**src/rtl/sseg_pkg.sv**
```systemverilog
// Shared types and constants for the seven-segment display path.
// Segment patterns are active-low: bit7 = dp, bits 6:0 = g..a.
package sseg_pkg;

  typedef logic [7:0] seg_pattern_t;

  localparam int NUM_DIGITS = 4;
  localparam seg_pattern_t SSEG_OFF = 8'hFF;

  localparam seg_pattern_t GLYPH_H = 8'b10001001;
  localparam seg_pattern_t GLYPH_I = 8'b11111001;

  localparam seg_pattern_t GLYPH_HEX [16] = '{
    8'hC0, 8'hF9, 8'hA4, 8'hB0, 8'h99, 8'h92, 8'h82, 8'hF8,
    8'h80, 8'h90, 8'h88, 8'h83, 8'hC6, 8'hA1, 8'h86, 8'h8E
  };

  // One-hot-low anode enable for the selected digit.
  function automatic logic [NUM_DIGITS-1:0] anode_sel(input logic [$clog2(NUM_DIGITS)-1:0] idx);
    logic [NUM_DIGITS-1:0] a;
    a = '1;
    a[idx] = 1'b0;
    return a;
  endfunction

endpackage

```
**src/rtl/sseg_refresh_counter.sv**
```systemverilog
// Free-running refresh counter: splits the count into digit index and PWM phase
// and flags the last cycle of each frame.
module sseg_refresh_counter
  import sseg_pkg::*;
#(
  parameter int N = 18
) (
  input  logic                          clk,
  input  logic                          reset,
  output logic [N-1:0]                  q,
  output logic [$clog2(NUM_DIGITS)-1:0] idx,
  output logic [3:0]                    ph,
  output logic                          wrap
);

  always_ff @(posedge clk) begin
    if (reset) begin
      q <= '0;
    end else begin
      q <= q + N'(1);
    end
  end

  assign idx  = q[N-1:N-2];
  assign ph   = q[N-3:N-6];
  assign wrap = &q;

endmodule

```
**src/rtl/sseg_scan_driver.sv**
```systemverilog
// Four-digit multiplexed seven-segment scanner with per-slot PWM dimming and
// frame-aligned shadow capture of the digit patterns.
module sseg_scan_driver
  import sseg_pkg::*;
#(
  parameter int N = 18
) (
  input  logic       clk,
  input  logic       reset,
  input  logic [7:0] in0,
  input  logic [7:0] in1,
  input  logic [7:0] in2,
  input  logic [7:0] in3,
  input  logic [3:0] bright,
  output logic [3:0] an,
  output logic [7:0] sseg,
  output logic       frame_tick
);

  logic [N-1:0]                  q_p0;
  logic [$clog2(NUM_DIGITS)-1:0] idx_p0;
  logic [3:0]                    ph_p0;
  logic                          wrap_p0;
  logic                          load_p0;
  logic                          lit_p0;

  seg_pattern_t sh [NUM_DIGITS];

  logic [3:0]   an_p1;
  seg_pattern_t sseg_p1;
  logic         tick_p1;

  sseg_refresh_counter #(.N(N)) u_cnt (
    .clk   (clk),
    .reset (reset),
    .q     (q_p0),
    .idx   (idx_p0),
    .ph    (ph_p0),
    .wrap  (wrap_p0)
  );

  // Stage p0: counter state and brightness decide what the next output shows.
  // The shadow load fires on the all-ones count, the same cycle as wrap.
  assign load_p0 = (q_p0 == {N{1'b1}});
  assign lit_p0  = (ph_p0 <= bright);

  always_ff @(posedge clk) begin
    if (reset) begin
      for (int d = 0; d < NUM_DIGITS; d++) begin
        sh[d] <= SSEG_OFF;
      end
    end else if (load_p0) begin
      sh[0] <= in0;
      sh[1] <= in1;
      sh[2] <= in2;
      sh[3] <= in3;
    end
  end

  // Stage p1: registered pin drive; segments always blanked with anodes off.
  always_ff @(posedge clk) begin
    if (reset) begin
      an_p1   <= 4'b1111;
      sseg_p1 <= SSEG_OFF;
      tick_p1 <= 1'b0;
    end else begin
      an_p1   <= lit_p0 ? anode_sel(idx_p0) : 4'b1111;
      sseg_p1 <= lit_p0 ? sh[idx_p0] : SSEG_OFF;
      tick_p1 <= wrap_p0;
    end
  end

  assign an         = an_p1;
  assign sseg       = sseg_p1;
  assign frame_tick = tick_p1;

endmodule

```
**config.mk**
```make
export PLATFORM = asap7
export DESIGN_NAME = sseg_scan_driver
export DESIGN_NICKNAME = d
export VERILOG_FILES = /design/src/rtl/sseg_pkg.sv /design/src/rtl/sseg_refresh_counter.sv /design/src/rtl/sseg_scan_driver.sv
export SDC_FILE = /design/constraint.sdc
export NUM_CORES = 1
export LEC_CHECK = 0
export BUFFER_PORTS_ARGS = -buffer_cell BUFx2_ASAP7_75t_R
export CORE_MARGIN = 2
export CORE_UTILIZATION = 62
export CORNER = TC
export DETAILED_ROUTE_END_ITERATION = 7
export PLACE_DENSITY = 0.84
export SETUP_SLACK_MARGIN = 2.0
export SLEW_MARGIN = 20
export SYNTH_ARGS = -nofsm -noshare
export SYNTH_HDL_FRONTEND = slang
export SYNTH_SLANG_ARGS = --single-unit
```
**constraint.sdc**
```tcl
# times in ps, capacitances in fF
create_clock -name clk -period 676 [get_ports clk]
set_input_delay 135.2 -clock clk [delete_from_list [all_inputs] [get_ports clk]]
set_output_delay 135.2 -clock clk [all_outputs]
set_load 2 [all_outputs]
```
== Word-level counts from Yosys, hierarchy flattened ==
Memories as Yosys holds them, arrays and structs flattened. A register that Yosys moved wholly into a read port is not among the register bits.
Index checks and enable logic that the tools add are counted.

* Add/subtract/negate cells: 1
* Multipliers: 0
* Divide/modulo/power cells: 0
* Magnitude comparators: 3
* Equal/unequal tests: 1
* Shifts and indexed selects: 0
* Muxes and demuxes: 11
* Bitwise operators: 6
* Reduce and logical (&&, ||, !) cells: 3

{| class="wikitable"
|+ Operators by type and width
! cell !! number
|-
| 2-to-1 mux 8 bit || 4
|-
| adder 18 x 1 -> 18 bit (second input constant) || 1
|-
| == test 18 bit (second input constant) || 1
|-
| AND reduction 18 bit || 1
|-
| 2-to-1 mux 1 bit || 6
|-
| less-or-equal comparator 4 bit || 1
|-
| NOT 4 bit || 1
|-
| OR 1 bit || 4
|-
| < comparator 2 x 3 -> 1 bit (second input constant) || 1
|-
| demux 1 bit (select 2 bit) || 1
|-
| >= comparator 2 x 1 -> 1 bit (second input constant) || 1
|-
| OR reduction 2 bit || 1
|-
| logical AND 1 bit || 1
|-
| NOT 1 bit || 1
|}

* Register bits after elaboration: 23
* Bits in latches: 0
* Bits in writable memories: 32
* Bits in read-only memories: 0
* Input bits: 38
* Output and inout bits: 13
* Word-level logic and storage cells: 29
* Memories kept: 1

{| class="wikitable"
|+ Memory list
! memory !! depth !! width !! read ports !! clocked after memory_dff !! wr ports !! line !! RTL
|-
| sh || 4 || 8 || 1 || 1 || 4 || sseg_scan_driver.sv:27 || <nowiki>seg_pattern_t sh [NUM_DIGITS];</nowiki>
|}

== Depth between registers and ports, before layout ==
Gate-level depths: netlist (run 1).

* Depth after elaboration: 5
* Depth in mapped cells: 6
* Gate-level depth less buffers: 4

== Hierarchy ==
Synthesis (run 1) repeated with hierarchy kept, for this count alone.

* Cell total of the unflattened synthesis: 369
* Area, all modules: 45.460 µm²

{| class="wikitable"
|+ By module, submodules not included
! module !! instances !! cells an instance !! area each (µm²) !! sequential area each (µm²)
|-
| sseg_scan_driver || 1 || 266 || 32.907 || 13.122
|-
| sseg_refresh_counter || 1 || 103 || 12.553 || 5.249
|}

== Worst setup path before layout (run 1) ==
OpenSTA, ideal clock, no wires.

* Path kind: flip-flop to flip-flop
* Start: register u_cnt.q[0]
* End: memory sh[0][6] (netlist bit)
* Library setup time: 18.1 ps
* Arrival time: 287.3 ps
* Data required time: 657.9 ps
* Path slack: 370.6 ps
* Cell stages (with the launch flop): 7
* Buffers on the path: 2
* Clock period less this slack: 305.4 ps
* Cell sequence: DFFHQNx1 OR5x1 OR5x1 BUFx6f NOR3x2 BUFx2 OA21x2

{| class="wikitable"
|+ RTL lines
! element !! line !! RTL
|-
| from (decl) || sseg_refresh_counter.sv:10 || <nowiki>output logic [N-1:0] q,</nowiki>
|-
| from (signal assigned) || sseg_refresh_counter.sv:20 || <nowiki>q <= q + N'(1);</nowiki>
|-
| to (decl) || sseg_scan_driver.sv:27 ||
|}

==> flow_metrics.env, run 1 <==
export IMPL_finalHoldViolCount=0
export IMPL_die_w_microns=12.41
export IMPL_totalWireLength_microns=796
export IMPL_hpwl_microns=542.2
export IMPL_clock_sinks=63
export IMPL_hold_path_class="flop to flop"
export IMPL_reg2reg_slack_ps=266
export IMPL_critPathTopFamily="simple AND/OR/NAND/NOR gates"
export IMPL_whs_ps=64.27
export IMPL_placeableCoreArea_sq_um=67.36
export IMPL_die_area_sq_um=154.0
export IMPL_drive_gt1_share_pct=38.20
export IMPL_firstDrtPassIters=3
export IMPL_viasPerCell=7.208
export IMPL_wire_per_inst_microns=1.822
export IMPL_start_kind="flop"
export IMPL_leakage_nw=47.10
export IMPL_cts_resized=0
export IMPL_ctsHoldBuffers=0
export IMPL_wl_m4_microns=84
export IMPL_cpPeakStageDelay_ps=84
export IMPL_synth_top_area_share_pct=41.87
export IMPL_diodes=0
export IMPL_cts_clk_slew_worst_paths_ps=33
export IMPL_ys_ff_latch=63
export IMPL_drc_errors=0
export IMPL_track_usage_pct=6.267
export IMPL_seq_area_frac_synth_pct=41.87
export IMPL_slew_viol_final=0
export IMPL_crit_required_ps=725
export IMPL_synth_distinct_cells=21
export IMPL_cts_tree="done"
export IMPL_synthesis_nets=376
export IMPL_grt_max_degree=51
export IMPL_finalCriticalPeriod_ps=409.7
export IMPL_cts_setup_buffers=0
export IMPL_die_h_microns=12.41
export IMPL_netlist_area_sq_um=43.87
export IMPL_start_util_pct=65.13
export IMPL_cp_end_kind="flop"
export IMPL_setup_viol=0
export IMPL_postRouteAntennaNets=0
export IMPL_overflow=0
export IMPL_ir_drop_v=0.001116
export IMPL_clockBufferDepth=2
export IMPL_wl_m2_microns=283
export IMPL_synth_cells=338
export IMPL_path_buf_inv=2
export IMPL_drtIter0Drc=83
export IMPL_io_buffers=50
export IMPL_ios=51
export IMPL_synth_area_per_cell_sq_um=0.1298
export IMPL_htreeDepth=3
export IMPL_grt_setup_unrepaired="false"
export IMPL_cts_buffers=9
export IMPL_worstPathArrival_ps=459
export IMPL_root_buffer="BUFx2"
export IMPL_rows=30
export IMPL_grt_pass1_vias=2747
export IMPL_cap_violations=0
export IMPL_routabilityCongestion=0.5627
export IMPL_fmax_mhz=2441
export IMPL_cp_cell_sequence="OR5x1 -> OR5x1 -> BUFx6f -> BUFx6f -> NOR3x2 -> OA21x2"
export IMPL_fin_skew_ps=6.265
export IMPL_outcome="finished, final reports clean"
export IMPL_max_slew_margin_pct=23.88
export IMPL_syn_to_final_growth_pct=11.87
export IMPL_vias=3150
export IMPL_crit_fanout=34
export IMPL_synth_top_cells_by_area="DFFHQNx1, NAND2x1, OR5x1"
export IMPL_crit_path_top_delay_cell="OR5x1"
export IMPL_worst_slew_pin_slew_ps=243.6
export IMPL_wl_m3_microns=378
export IMPL_yosysWarnings=1
export IMPL_grt_pass1_wl_microns=1263
export IMPL_criticalPathCategory="flop to flop"
export IMPL_fin_nets=410
export IMPL_insertion_delay_ps=63
export IMPL_finalSetupTns_ps=0
export IMPL_yosysTopAreaCell="DFFHQNx1"
export IMPL_pwr_density_cell_nw_per_um2=3999
export IMPL_fin_crit_sh_pct=60.61
export IMPL_p_total_mw=0.1963
[final timing paths]
check,from,end,cells after the start
max reg2reg,u_cnt.q[0]$_SDFF_PP0_,sh[1][3]$_SDFFCE_PN1P_,6
max,u_cnt.q[0]$_SDFF_PP0_,sh[1][3]$_SDFFCE_PN1P_,6
min,u_cnt.q[7]$_SDFF_PP0_,u_cnt.q[7]$_SDFF_PP0_,2
min reg2reg,u_cnt.q[7]$_SDFF_PP0_,u_cnt.q[7]$_SDFF_PP0_,2
[per-stage QoR]
stage	area (sq um)	cells	utilization, %	setup WS, ps
after floorplan	43.87	338	-	370.6
after global placement	46.89	417	69.61	230.7
after detailed placement	46.89	417	69.61	225.2
after CTS	48.49	433	71.99	222.5
after global routing	49.08	437	72.86	255.2
final	49.08	437	72.86	266.3
[cell type report]
| cell class | instances | area, sq um |
|---|---|---|
| tap | 60 | 1.750 |
| fill | 343 | 18.28 |
| multi-input combinational | 211 | 21.62 |
| inverter | 32 | 1.414 |
| timing repair buffer | 55 | 4.316 |
| clock inverter | 1 | 0.07290 |
| sequential | 63 | 18.37 |
| clock buffer | 15 | 1.531 |
[worst reg2reg max path: cells and delay by family, from the launching register on]
| kind | cells | stage delay (ps) |
|---|---|---|
| buf+inv | 2 | 67 |
| compound gates | 1 | 53 |
| flops | 1 | 72 |
| simple gates | 3 | 205 |
[flip-flops by register name (all words and copies together) (netlist names)]
register and cells:
an 4, frame_tick 1, sseg 8, sh 32, u_cnt.q 18
[per-layer routing]
metal	vias to the layer above	share of wire (%)	track usage, %
M1	1257	-	-
M2	1638	36	13.47
M3	208	47	11.85
M4	47	11	2.198
M5	0	6.0	3.218
M6	0	0	0
M7	-	0	0
[cell usage in the layout, fill, tap and decap left out, drive strengths merged, types with 13 or more instances in the layout]
cell / count
AO21: 13
BUF: 70
DFFHQN: 63
INV: 33
NAND2: 53
OA21: 34
OA211: 20
OR3: 19
OR5: 35
[cell families after synthesis]
| logic type | share of synthesized area (%) |
|---|---|
| xor+xnor | 1.462 |
| buf+inv | 8.840 |
| simple gates | 28.71 |
| flops | 41.87 |
| compound gates | 19.11 |
[cells in the mapped netlist]
| library cell | n |
|---|---|
| AO21x1 | 13 |
| OA211x2 | 20 |
| INVx1 | 32 |
| AND3x1 | 8 |
| OAI21x1 | 8 |
| NAND2x1 | 53 |
| XOR2x2 | 4 |
| NOR3x1 | 1 |
| OA31x2 | 1 |
| OR2x2 | 4 |
| OA22x2 | 1 |
| OR5x1 | 35 |
| OAI22x1 | 1 |
| OR3x1 | 19 |
| AND2x2 | 7 |
| BUFx2 | 30 |
| OR4x1 | 1 |
| NOR3x2 | 1 |
| BUFx6f | 2 |
| OA21x2 | 34 |
| DFFHQNx1 | 63 |
[power breakdown]
part / internal, mW / switching (mW) / leakage, nW
sequential: 0.110 / 0.000561 / 13.5
combinational: 0.00410 / 0.00469 / 31.7
clock: 0.0379 / 0.0394 / 1.88
No activity file was read; power rests on OpenSTA's default activity.
==> run 2, diff against run 1 <==
--- a/config.mk
+++ b/config.mk
@@ -7,10 +7,10 @@
 export LEC_CHECK = 0
 export BUFFER_PORTS_ARGS = -buffer_cell BUFx2_ASAP7_75t_R
 export CORE_MARGIN = 2
-export CORE_UTILIZATION = 62
+export CORE_UTILIZATION = 57
 export CORNER = TC
 export DETAILED_ROUTE_END_ITERATION = 7
-export PLACE_DENSITY = 0.84
+export PLACE_DENSITY = 0.78
 export SETUP_SLACK_MARGIN = 2.0
 export SLEW_MARGIN = 20
 export SYNTH_ARGS = -nofsm -noshare
==> constraint.sdc (replaced) <==
# times in ps, capacitances in fF
create_clock -name clk -period 420 [get_ports clk]
set_input_delay 84 -clock clk [delete_from_list [all_inputs] [get_ports clk]]
set_output_delay 84 -clock clk [all_outputs]
set_load 2 [all_outputs]
==> flow_metrics.env, run 2 (synthesis results as in run 1) <==
export IMPL_fillers=382
export IMPL_outcome="finished, final reports clean"
export IMPL_finalCriticalPeriod_ps=345.8
export IMPL_finalHoldViolCount=0
export IMPL_fmax_mhz=2892
export IMPL_setup_viol=0
export IMPL_crit_fanout=38
export IMPL_cp_end_kind="flop"
export IMPL_ctsHoldBuffers=0
export IMPL_ir_drop_v=0.002219
export IMPL_fin_crit_sh_pct=82.32
export IMPL_grt_pass1_vias=2892
export IMPL_timing_rr_end="sh[0][7]$_SDFFCE_PN1P_"
export IMPL_finalSetupTns_ps=0
export IMPL_grt_pass1_wl_microns=1370
export IMPL_io_buffers=50
export IMPL_mostFrequentLayoutCells="DFFHQNx1, BUFx2, NAND2x1, OR5x1, OA21x2"
export IMPL_crit_top_cell="OR5x1"
export IMPL_diodes=0
export IMPL_totalWireLength_microns=839
export IMPL_firstDrtPassIters=4
export IMPL_syn_to_final_growth_pct=12.30
export IMPL_viasPerCell=7.030
export IMPL_crit_required_ps=479
export IMPL_hold_path_class="flop to flop"
export IMPL_track_usage_pct=6.389
export IMPL_seq_area_sq_um=18.37
export IMPL_placed_cells=423
export IMPL_vias=3086
export IMPL_cp_endpoint="sh[0][7]$_SDFFCE_PN1P_"
export IMPL_setup_worst_path_start="u_cnt.q[0]$_SDFF_PP0_"
export IMPL_r2r_cells=5
export IMPL_start_util_pct=60.29
export IMPL_cpPeakStageDelay_ps=73
export IMPL_max_slew_margin_pct=58.06
export IMPL_ios=51
export IMPL_insertion_delay_ps=64
export IMPL_worst_slew_pin_slew_ps=134.2
export IMPL_start_kind="flop"
export IMPL_multi_input_area_sq_um=21.62
export IMPL_overflow=0
export IMPL_leakage_nw=46.69
export IMPL_htreeDepth=3
export IMPL_postRouteAntennaNets=0
export IMPL_crit_path_top_delay_cell="DFFHQNx1"
export IMPL_finalNonFillerCells=439
export IMPL_criticalPathCategory="flop to flop"
export IMPL_cts_buffers=9
export IMPL_die_h_microns=12.77
export IMPL_reg2reg_slack_ps=74
export IMPL_cts_tree="done"
export IMPL_worstPathArrival_ps=405
export IMPL_drc_errors=0
export IMPL_top_register="sh"
export IMPL_drtIter0Drc=108
export IMPL_die_area_sq_um=163.2
export IMPL_cts_clk_slew_worst_paths_ps=36
export IMPL_timing_rr_start="u_cnt.q[0]$_SDFF_PP0_"
export IMPL_clock_sinks=63
export IMPL_wire_per_inst_microns=1.911
export IMPL_grt_setup_unrepaired="false"
export IMPL_rows=31
export IMPL_fin_skew_ps=6.755
export IMPL_grt_max_degree=46
export IMPL_cts_resized=0
export IMPL_cp_cell_sequence="OR5x1 -> OR5x1 -> BUFx3 -> OR5x1 -> OA21x2"
export IMPL_clockBufferDepth=2
export IMPL_final_common_cell="DFFHQNx1"
export IMPL_fin_nets=410
export IMPL_slew_viol_final=0
export IMPL_cts_setup_buffers=0
export IMPL_hpwl_microns=565.9
export IMPL_cap_violations=0
export IMPL_routabilityCongestion=0.5388
export IMPL_drive_gt1_share_pct=38.20
export IMPL_die_w_microns=12.77
export IMPL_placeableCoreArea_sq_um=72.77
export IMPL_final_util_pct=67.70
export IMPL_pwr_density_cell_nw_per_um2=6801
export IMPL_largest_register_ffs=32
export IMPL_root_buffer="BUFx2"
## run 2: worst min path at each step
stage,startpoint,end,slack (ps),cells past startpoint
finish,u_cnt.q[3]$_SDFF_PP0_,u_cnt.q[4]$_SDFF_PP0_,64,2
global route,in2[2],sh[2][2]$_SDFFCE_PN1P_,59,3
CTS,bright[3],sseg[1]$_SDFF_PP1_,63,3
detailed placement,u_cnt.q[7]$_SDFF_PP0_,u_cnt.q[7]$_SDFF_PP0_,65,2
global placement,u_cnt.q[7]$_SDFF_PP0_,u_cnt.q[7]$_SDFF_PP0_,65,2
floorplan,u_cnt.q[7]$_SDFF_PP0_,u_cnt.q[7]$_SDFF_PP0_,63,2
## run 2: cell type report
type	instances	share of cell area, %
multi-input combinational	211	43.89
clock buffer	14	3.522
tap	62	3.670
timing repair buffer	55	8.405
clock inverter	2	0.3551
inverter	32	2.871
sequential	63	37.29
## run 2: per-stage QoR
step	hold WS [ps]	worst slack [ps]	total power [mW]	cell area [sq um]
after floorplan	62.96	114.6	0.1936	43.87
after global placement	65.07	91.91	0.2000	47.36
after detailed placement	65.07	88.74	0.2001	47.36
after CTS	62.98	79.74	0.3361	49.27
after global routing	58.99	62.50	0.3431	49.27
final	64.46	74.24	0.3351	49.27
## run 2: critical path, delay by kind of cell, from the launching register on
family,cells,cell delay (ps)
AOI/OAI and AO/OA,1,19
buffers and inverters,1,50
DFF,1,73
and+or+nand+nor,3,187
## run 2: layer usage
metal  vias up  part of all wire, %  GRT usage [%]  routed length, microns
M4          44                  7.4          2.053                      62
M7           -                    0              0                       0
M1        1257                    -              -                       -
M6           0                    0              0                       0
M2        1618                   38          13.96                     317
M5           0                  5.7          3.315                      48
M3         167                   49          11.99                     410
## run 2: power by group
| part | total [mW] | internal [mW] | switching [mW] |
|---|---|---|---|
| clock network | 0.143 | 0.0758 | 0.0670 |
| registers | 0.177 | 0.176 | 0.000917 |
| logic | 0.0150 | 0.00710 | 0.00782 |
